<file path="config.mk">
export PLATFORM = asap7
export DESIGN_NAME = fifo_wr_ctrl
export DESIGN_NICKNAME = d
export VERILOG_FILES = /design/src/rtl/fifo_wr_ctrl.sv
export SDC_FILE = /design/constraint.sdc
export NUM_CORES = 1
export LEC_CHECK = 0
export BUFFER_PORTS_ARGS = -buffer_cell BUFx2_ASAP7_75t_R
export CORE_ASPECT_RATIO = 0.7
export CORE_MARGIN = 1
export CORE_UTILIZATION = 30
export CORNER = TC
export DETAILED_ROUTE_END_ITERATION = 8
export PLACE_DENSITY = 0.57
export SYNTH_ARGS = -nofsm -noshare
export SYNTH_HDL_FRONTEND = slang
export SYNTH_SLANG_ARGS = --single-unit
</file>
<file path="constraint.sdc">
# times in ps, capacitances in fF
create_clock -name clk_i -period 370 [get_ports clk_i]
set_input_delay 0 -clock clk_i [delete_from_list [all_inputs] [get_ports clk_i]]
set_output_delay 0 -clock clk_i [all_outputs]
set_load 0.5 [all_outputs]
</file>
<file path="src/rtl/fifo_wr_ctrl.sv">
// rtl/fifo_wr_ctrl.sv - write-side pointer and flag control for the asynchronous FIFO
//
// Write-domain half of an async FIFO. Produces the memory write enable/address,
// the registered Gray write pointer for the read-domain synchronizer, and the
// full / almost-full / level / sticky-overflow flags computed against the read
// pointer that has already been synchronized into this clock domain.
//
// Parameters
//   ADDR_WIDTH     memory address bits (depth = 2**ADDR_WIDTH), >= 2
//   AF_THRESH      almost-full asserts when level >= AF_THRESH, 1..2**ADDR_WIDTH
//
// Ports
//   clk_i          write-domain clock
//   rst_ni         synchronous active-low reset
//   w_inc_i        write request from the producer
//   ovf_clr_i      clears the sticky overflow flag
//   sync_rd_ptr_i  Gray read pointer, already synchronized into clk_i
//   w_en_o         memory write enable (combinational, request & not full)
//   w_addr_o       memory write address (low bits of binary write pointer)
//   w_gray_ptr_o   registered Gray write pointer to the read-domain synchronizer
//   full_o         registered full flag
//   almost_full_o  registered almost-full flag
//   w_level_o      registered fill level, 0..2**ADDR_WIDTH
//   w_overflow_o   sticky flag, set by a write attempted while full

module fifo_wr_ctrl #(
    parameter int ADDR_WIDTH = 3,
    parameter int AF_THRESH  = 6
) (
    input  logic                  clk_i,
    input  logic                  rst_ni,
    input  logic                  w_inc_i,
    input  logic                  ovf_clr_i,
    input  logic [ADDR_WIDTH:0]   sync_rd_ptr_i,
    output logic                  w_en_o,
    output logic [ADDR_WIDTH-1:0] w_addr_o,
    output logic [ADDR_WIDTH:0]   w_gray_ptr_o,
    output logic                  full_o,
    output logic                  almost_full_o,
    output logic [ADDR_WIDTH:0]   w_level_o,
    output logic                  w_overflow_o
);

    localparam int P = ADDR_WIDTH + 1;

    logic [P-1:0] wbin_q,  wbin_d;
    logic [P-1:0] wgray_q, wgray_d;
    logic         full_q,  full_d;
    logic         af_q,    af_d;
    logic [P-1:0] level_q, level_d;
    logic         ovf_q,   ovf_d;
    logic [P-1:0] rbin;
    logic         w_en;

    assign w_en = w_inc_i & ~full_q;

    // Gray-to-binary of the synchronized read pointer: each binary bit is the
    // XOR of all Gray bits at or above it.
    always_comb begin
        rbin        = '0;
        rbin[P-1]   = sync_rd_ptr_i[P-1];
        for (int i = P - 2; i >= 0; i--) begin
            rbin[i] = rbin[i+1] ^ sync_rd_ptr_i[i];
        end
    end

    always_comb begin
        wbin_d  = wbin_q + {{(P-1){1'b0}}, w_en};
        wgray_d = (wbin_d >> 1) ^ wbin_d;
        // Full when the next write pointer is exactly one lap ahead of the read
        // pointer: in Gray form that is the two MSBs inverted, the rest equal.
        full_d  = (wgray_d == {~sync_rd_ptr_i[P-1:P-2], sync_rd_ptr_i[P-3:0]});
        // Modulo-2^P subtraction keeps the level correct across pointer wrap.
        level_d = wbin_d - rbin;
        af_d    = (level_d >= P'(AF_THRESH));
        ovf_d   = ovf_q;
        if (w_inc_i && full_q) begin
            ovf_d = 1'b1;
        end else if (ovf_clr_i) begin
            ovf_d = 1'b0;
        end
    end

    always_ff @(posedge clk_i) begin
        if (!rst_ni) begin
            wbin_q  <= '0;
            wgray_q <= '0;
            full_q  <= 1'b0;
            af_q    <= 1'b0;
            level_q <= '0;
            ovf_q   <= 1'b0;
        end else begin
            wbin_q  <= wbin_d;
            wgray_q <= wgray_d;
            full_q  <= full_d;
            af_q    <= af_d;
            level_q <= level_d;
            ovf_q   <= ovf_d;
        end
    end

    assign w_en_o        = w_en;
    assign w_addr_o      = wbin_q[ADDR_WIDTH-1:0];
    // Straight from the flop so the synchronizer only ever sees one-bit changes.
    assign w_gray_ptr_o  = wgray_q;
    assign full_o        = full_q;
    assign almost_full_o = af_q;
    assign w_level_o     = level_q;
    assign w_overflow_o  = ovf_q;

endmodule

</file>
==> results of run 1 <==
power by group through the flow:
stage          registers [µW]  clock network (µW)  logic (µW)
6_report                 55.0                28.5        45.3
3_5_place_dp             57.0                   0        45.1
2_1_floorplan            56.7                   0        36.1
3_3_place_gp             56.9                   0        44.9
5_1_grt                  55.3                30.5        47.8
4_1_cts                  55.0                29.5        45.9
repair_timing:
action / CTS / global route
hold buffers: 4 / 0
endpoints found under the setup margin: 0 / 0
hold endpoints to repair: 14 / 0
setup buffers: 0 / 0
stage by stage:
step	hold slack, ps	utilization	instance area (µm²)	instances
detailed placement	41.1	0.391	14.1	143
global route	4.36	0.409	14.7	151
global placement	41.6	0.391	14.1	143
CTS	4.45	0.409	14.7	151
finish	5.87	0.409	14.7	151
floorplan	6.75	-	11.6	87
layout make-up:
| class | instances | area [µm²] |
|---|---|---|
| multi-input cells | 51 | 6.36 |
| clock buffers | 4 | 0.335 |
| flip-flops and latches | 14 | 4.08 |
| inverters | 20 | 0.977 |
| repair buffers | 26 | 1.90 |
| well taps | 36 | 1.05 |
| fillers | 201 | 21.3 |
path summary, 6_finish.rpt:
path                         start            end  slack (ps)  depth (start not counted)
setup / recovery            full_o  almost_full_o          53                          9
hold / removal    sync_rd_ptr_i[0]         full_o           6                          3
setup reg to reg            full_o  almost_full_o          53                          9
hold reg to reg          wbin_q[3]      wbin_q[3]          85                          2
worst max-delay path, stage by stage, from the launching register on:
cell and delay, ps:
DFFHQNx1 66, NAND2x2 19, INVx6 14, XNOR2x2 39, OR2x2 29, FAx1 25
XNOR2x2 42, XNOR2x2 29, AND2x2 19, OA21x2 20
routing by layer:
metal | part of all wire | wire length (µm) | track usage | up-vias
M1 | - | - | - | 305
M2 | 0.47 | 88 | 0.0897 | 361
M4 | 0.12 | 22 | 0.0224 | 9
M6 | 0 | 0 | 0 | 0
M5 | 0.053 | 10 | 0.0192 | 0
M3 | 0.35 | 66 | 0.0581 | 38
M7 | 0 | 0 | 0 | -
synthesized netlist by cell type (2+ instances only):
| cell | instances |
|---|---|
| OA21x2 | 3 |
| INVx1 | 17 |
| DFFHQNx1 | 14 |
| INVx2 | 2 |
| NOR2x1 | 4 |
| AOI21x1 | 2 |
| OR2x2 | 2 |
| XNOR2x1 | 3 |
| AND2x2 | 13 |
| XOR2x1 | 2 |
| XNOR2x2 | 10 |
cell families after synthesis:
group | count (synthesis) | share of synthesized area
AO/OA/AOI/OAI | 10 | 0.113
XOR/XNOR | 16 | 0.228
adder cells (fa/ha/maj) | 1 | 0.0176
buffers and inverters | 22 | 0.0982
flip-flops | 14 | 0.353
AND/OR/NAND/NOR | 24 | 0.190
sequential cells by signal, indices dropped and copies added, names as in the netlist:
| name | flops |
|---|---|
| almost_full_o | 1 |
| full_o | 1 |
| w_gray_ptr_o | 3 |
| w_level_o | 4 |
| w_overflow_o | 1 |
| wbin_q | 4 |
==> flow_summary.yaml, run 1 <==
cells_and_area:
  nets: 125
  layout_commonest_cell: "BUFx2"
  final_cell_mix: "29 x BUFx2, 17 x INVx1, 14 x DFFHQNx1, 13 x AND2x2, 10 x XNOR2x2"
  drive_above_1_share: 0.583
  antennaDiodeCount: 0
  area_delta_synth_final_pct: 26.9
pwr:
  intPower_uw: 92.9
  cellPowerDensity_mw_per_mm2: 8760
  ir_worst_vdd_mv: 1.93
  p_leak_uw: 0.0122
  pwr-share-seq: 0.427
  netSwitchingFraction: 0.279
  p_clk_frac: 0.221
  p_switching_uw: 35.9
  p_comb_frac: 0.352
  power_uw: 129
synth:
  netlist.area_leader.share: 0.353
  synth.distinct_cells: 26
  async_reset_ff_frac: 0
  syn-instance-count: 87
  yosysWarnings: 1
  syn_nets: 96
  yosys-top-cells-area: "DFFHQNx1 35%, XNOR2x2 14%, AND2x2 9.8%, INVx1 6.4%, XNOR2x1 4.5%"
  synthesis.area_um2: 11.6
  synth-seq-cells: 14
  yosysTopAreaCell: "DFFHQNx1"
  ys.flop_type: "DFFHQNx1"
  ys_seq_area_frac: 0.353
  syn_area_per_cell_um2: 0.133
route:
  wirelength_um: 187
  num_vias: 713
  ant_nets: 0
  drtIter0Drc: 13
  vias_per_cell: 4.72
  wl_per_cell_um: 1.24
  drt_first_pass_iters: 4
  drc: 0
run:
  max_cap_viol_count: 0
timing:
  min_period_ps: 317
  maxSlewViolCount: 0
  relSlewSlack: 0.828
  finalSetupViolCount: 0
  finalWorstSetupSlack_ps: 53.2
  fin_worst_skew_ps: 4.26
  timing.final.crit_share: 0.856
  fin_setup_tns_ps: 0
  tightest_slew_ps: 55.0
  max_freq_mhz: 3160
  grt_setup_unrepaired: "false"
  finalHoldViolCount: 0
global_route:
  grt-ovfl-total: 0
  grt_max_degree: 14
  grt_pass1_wl_um: 326
  grt_use_total: 0.0381
  grt_pass1_vias: 730
place:
  preCtsSetupSlack_ps: 52.8
  port_buffers: 22
  post-dp-hpwl_um: 157
  place_congestion: 0.462
setup_path:
  startpoint_type: "register"
  crit_fanout: 7
  end_kind: "register"
  crit_required_ps: 401
  critPathArrivalTime_ps: 348
  critPathKind: "reg -> reg"
min_path:
  worst_hold_path_type: "in -> reg"
cts:
  path_clk_slew_ps: 29
  cts_tree: "done"
  cts_resized: 0
  clock_path_buffers: 2
  clock-sinks: 14
  clock-root-buffer: "BUFx2"
  clk_latency_ps: 44
  cts_buffers: 3
  cts_max_level: 1
die:
  die_h_um: 7.20
  die_w_um: 9.42
  initial_utilization: 0.322
  row_count: 18
  fp.dieArea_um2: 67.8
  num_io_pins: 23
  design.core.area_um2: 36.0
outcome:
  status: "completed"
Note: power is estimated with default switching activity, not from simulation.
==> run 2, diff against run 1 <==
--- a/config.mk
+++ b/config.mk
@@ -11,6 +11,7 @@
 export CORE_UTILIZATION = 30
 export CORNER = TC
 export DETAILED_ROUTE_END_ITERATION = 8
+export GPL_TIMING_DRIVEN = 0
 export PLACE_DENSITY = 0.57
 export SYNTH_ARGS = -nofsm -noshare
 export SYNTH_HDL_FRONTEND = slang
==> run 2 against run 1 <==
First-iteration DRC count is 100% lower. Die area stayed put. Critical path depth rose by 1. Worst setup slack got worse by 9.2 ps. Via count up 1.7%. Core utilization up 0.65 points. Sequential share of layout area fell by 0.43 points. Register-to-register slack worse by 9 ps. Highest routed layer unchanged.
==> flow_summary.yaml, run 2 (synthesized netlist as in run 1, its figures left out) <==
route:
  wl_per_cell_um: 1.25
  ant_nets: 0
  drtIter0Drc: 0
  drt_first_pass_iters: 1
  drc: 0
  wirelength_um: 192
  vias_per_cell: 4.71
  num_vias: 725
min_path:
  min_to: "w_level_o[0]"
  worst_hold_path_type: "in -> reg"
  min_from: "sync_rd_ptr_i[0]"
  hold_path_depth: 5
cells_and_area:
  nets: 128
  stdcell_area_um2: 14.9
  area_delta_synth_final_pct: 29.0
  final_cell_mix: "31 x BUFx2, 17 x INVx1, 14 x DFFHQNx1, 13 x AND2x2, 10 x XNOR2x2"
  layout_commonest_cell: "BUFx2"
  antennaDiodeCount: 0
  fillers: 186
  multi_input_area_um2: 6.36
  drive_above_1_share: 0.593
  seqCellArea_um2: 4.08
setup_path:
  rr_startpoint: "full_o"
  critPathArrivalTime_ps: 360
  crit_fanout: 7
  critPathKind: "reg -> reg"
  crit_required_ps: 404
  cp-startpoint: "full_o"
  startpoint_type: "register"
  end_kind: "register"
  rr_endpoint: "almost_full_o"
  reg2reg_depth: 10
  reg2reg_slack_ps: 44
place:
  place_congestion: 0.469
  post-dp-hpwl_um: 164
  port_buffers: 22
  placed_area_um2: 14.2
timing:
  tightest_slew_ps: 54.0
  maxSlewViolCount: 0
  grt_setup_unrepaired: "false"
  finalHoldViolCount: 0
  finalSetupViolCount: 0
  fin_setup_tns_ps: 0
  timing.final.crit_share: 0.881
  fin_worst_skew_ps: 3.69
  min_period_ps: 326
  relSlewSlack: 0.831
  max_freq_mhz: 3070
die:
  die_w_um: 9.42
  design.core.area_um2: 36.0
  num_io_pins: 23
  row_count: 18
  die_h_um: 7.20
  fp.dieArea_um2: 67.8
  initial_utilization: 0.322
cts:
  clock-root-buffer: "BUFx2"
  cts_setup_buffers: 0
  clk_latency_ps: 43
  cts_tree: "done"
  path_clk_slew_ps: 27
  clock_path_buffers: 2
  cts_buffers: 3
  clock-sinks: 14
  cts_max_level: 1
pwr:
  ir_worst_vdd_mv: 1.61
  p_leak_uw: 0.0125
  power_uw: 130
  cellPowerDensity_mw_per_mm2: 8710
global_route:
  grt_pass1_wl_um: 323
  grt-ovfl-total: 0
  grt_pass1_vias: 720
  grt_max_degree: 11
  grt_use_total: 0.0392
run:
  max_cap_viol_count: 0
outcome:
  status: "completed"
run 2: final cells by class:
class | instances | share of cell area
Sequential cell | 14 | 0.273
Buffer | 2 | 0.0107
Tap cell | 36 | 0.0703
Multi-Input combinational cell | 51 | 0.426
Inverter | 20 | 0.0654
Clock buffer | 4 | 0.0225
Timing Repair Buffer | 27 | 0.132
run 2: worst max-delay path, cell delays in order (launching register included):
cell and delay (ps):
DFFHQNx1 65, NAND2x2 19, INVx6 14, XNOR2x2 40
OR2x2 24, BUFx3 20, FAx1 23, XNOR2x2 42
XNOR2x2 29, AND2x2 20, OA21x2 20
run 2: worst max-delay path by stage:
stage	end	slack (ps)
global placement	almost_full_o	41
detailed placement	almost_full_o	40
CTS	almost_full_o	44
floorplan	almost_full_o	52
finish	almost_full_o	44
global route	almost_full_o	35
run 2: through the flow:
step	worst slack [ps]	util	cells	hold slack, ps
3_3_place_gp	40.6	0.396	145	29.7
6_report	44.0	0.415	154	6.43
5_1_grt	35.0	0.415	154	7.23
3_5_place_dp	39.9	0.396	145	28.9
2_1_floorplan	52.2	-	87	6.75
4_1_cts	43.6	0.415	154	6.16
run 2: what timing repair did:
action,CTS,global route
gates resized for setup,0,0
hold endpoints to repair,5,0
hold buffers,5,0
run 2: power by group:
group	internal [µW]	total, µW	switching [µW]
combinational	28.0	46.7	18.7
sequential	52.7	55.0	2.34
clock	13.3	28.3	15.0
run 2: metal layers:
| layer | global-route usage | up-vias | routed length, µm |
|---|---|---|---|
| M7 | 0 | - | 0 |
| M6 | 0 | 0 | 0 |
| M5 | 0.0205 | 0 | 11 |
| M4 | 0.0206 | 11 | 18 |
| M3 | 0.0586 | 30 | 69 |
| M2 | 0.0952 | 372 | 92 |
| M1 | - | 312 | - |
==> run 3, diff against run 2 <==
--- a/config.mk
+++ b/config.mk
@@ -6,13 +6,13 @@
 export NUM_CORES = 1
 export LEC_CHECK = 0
 export BUFFER_PORTS_ARGS = -buffer_cell BUFx2_ASAP7_75t_R
-export CORE_ASPECT_RATIO = 0.7
 export CORE_MARGIN = 1
-export CORE_UTILIZATION = 30
+export CORE_UTILIZATION = 52
 export CORNER = TC
 export DETAILED_ROUTE_END_ITERATION = 8
 export GPL_TIMING_DRIVEN = 0
-export PLACE_DENSITY = 0.57
+export PLACE_DENSITY = 0.79
+export SLEW_MARGIN = 30
 export SYNTH_ARGS = -nofsm -noshare
 export SYNTH_HDL_FRONTEND = slang
 export SYNTH_SLANG_ARGS = --single-unit
==> run 3 against run 2 <==
Critical path depth unchanged. First-iteration DRC count increased by 5. Cell area decreased by 0.39%. Via count decreased by 1.5%. Clock power about the same. Core utilization increased by 28 points. Clock skew decreased by 0.68 ps. Non-clock buffer count unchanged. Die area decreased by 33%. Fmax decreased by 0.18%. Critical path type unchanged. Largest power group unchanged.
==> flow_summary.yaml, run 3 (synthesized netlist as in run 1, its figures left out) <==
min_path:
  worst_hold_path_type: "in -> reg"
setup_path:
  startpoint_type: "register"
  reg2reg_depth: 10
  cp_slowest_stage_delay_ps: 65
  critPathKind: "reg -> reg"
  end_kind: "register"
  cp.depth: 10
  rr_startpoint: "full_o"
  path_buf_inv: 2
  crit_chain: "NAND2x2, INVx6, XNOR2x2, OR2x2, BUFx3, FAx1, XNOR2x2, XNOR2x2, AND2x2, OA21x2"
  cp-startpoint: "full_o"
  endpoint: "almost_full_o"
  crit_required_ps: 402
  reg2reg_slack_ps: 43
  rr_endpoint: "almost_full_o"
  cp_slowest_cell: "DFFHQNx1"
  crit_family: "XOR/XNOR gates"
  critPathArrivalTime_ps: 359
  cp_common_cell: "XNOR2x2"
  crit_fanout: 7
global_route:
  grt_use_total: 0.0505
  grt-ovfl-total: 0
  grt_pass1_wl_um: 287
  grt_pass1_vias: 730
  grt_max_degree: 11
die:
  row_count: 17
  die_h_um: 6.72
  initial_utilization: 0.543
  num_io_pins: 23
  die_w_um: 6.72
  fp.dieArea_um2: 45.1
  design.core.area_um2: 21.3
cells_and_area:
  antennaDiodeCount: 0
  final_cell_mix: "31 x BUFx2, 17 x INVx1, 14 x DFFHQNx1, 13 x AND2x2, 10 x XNOR2x2"
  area_delta_synth_final_pct: 28.5
  drive_above_1_share: 0.593
  layout_commonest_cell: "BUFx2"
  fillers: 118
  stdcell_area_um2: 14.9
  nets: 128
route:
  ant_nets: 0
  wl_m3_um: 78
  m2_length_um: 56
  wl_per_cell_um: 1.07
  drc: 0
  drtIter0Drc: 5
  wl_m4_um: 16
  drt_first_pass_iters: 2
  vias_per_cell: 4.70
  num_vias: 714
  wirelength_um: 163
  dr.max_layer_used: "M5"
place:
  port_buffers: 22
  place_congestion: 0.475
  placed_area_um2: 14.2
  post-dp-hpwl_um: 139
timing:
  grt_setup_unrepaired: "false"
  min_period_ps: 327
  finalHoldViolCount: 0
  relSlewSlack: 0.833
  timing.final.crit_share: 0.883
  finalSetupViolCount: 0
  maxSlewViolCount: 0
  max_freq_mhz: 3060
  fin_setup_tns_ps: 0
  tightest_slew_ps: 53.4
  fin_worst_skew_ps: 3.01
cts:
  clock_path_buffers: 2
  cts_tree: "done"
  cts_max_level: 1
  clock-root-buffer: "BUFx2"
  clock-sinks: 14
  cts_buffers: 3
  clk_latency_ps: 43
  cts_setup_buffers: 0
  path_clk_slew_ps: 26
pwr:
  cellPowerDensity_mw_per_mm2: 8690
  ir_worst_vdd_mv: 3.07
  p_leak_uw: 0.0125
outcome:
  status: "completed"
run:
  max_cap_viol_count: 0
[run 3: final cells by class]
type                    count  area (µm²)  area share
clock buffers               4       0.335      0.0225
inverters                  20       0.977      0.0657
multi-input cells          51        6.36       0.427
repair buffers             27        1.97       0.132
well taps                  34       0.991      0.0667
flip-flops and latches     14        4.08       0.275
plain buffers               2       0.160      0.0108
[run 3: stage by stage]
stage	utilization	total power [µW]	hold WS (ps)	std cells	setup slack [ps]
final	0.698	129	5.53	152	43.4
after global routing	0.698	134	6.74	152	34.0
after CTS	0.698	130	5.35	152	42.5
after detailed placement	0.665	103	28.7	143	39.6
after global placement	0.665	102	29.0	143	42.9
after floorplan	-	92.8	6.75	87	52.2
[run 3: report_power, final]
group          total [µW]  internal [µW]  switching, µW
Combinational        46.4           28.0           18.4
Sequential           54.9           52.7           2.23
Clock                28.0           13.3           14.8
Total                 129           93.9           35.4
[run 3: timing repair]
action | 4_1_cts | 5_1_grt
hold buffers | 5 | 0
hold endpoints to repair | 5 | 0
resized for setup | 0 | 0
endpoints found under the setup margin | 0 | 0
[run 3: worst min-delay path by stage]
stage,start,end,slack (ps),cells past startpoint
6_report,sync_rd_ptr_i[0],w_level_o[0],6,5
5_1_grt,sync_rd_ptr_i[0],w_level_o[0],7,5
4_1_cts,sync_rd_ptr_i[0],w_level_o[0],5,5
3_5_place_dp,rst_ni,w_gray_ptr_o[0],29,2
3_3_place_gp,rst_ni,w_gray_ptr_o[0],29,2
2_1_floorplan,rst_ni,full_o,7,1
[run 3: worst reg2reg max path, stage delays in order (launching register included)]
cell      delay, ps
DFFHQNx1         65
NAND2x2          19
INVx6            14
XNOR2x2          39
OR2x2            25
BUFx3            20
FAx1             24
XNOR2x2          42
XNOR2x2          29
AND2x2           19
OA21x2           20
[run 3: layer usage]
metal | vias to the layer above | GRT usage
M2 | 353 | 0.0945
M3 | 34 | 0.100
M7 | - | 0
M5 | 0 | 0.0308
M1 | 313 | -
M4 | 14 | 0.0224
M6 | 0 | 0
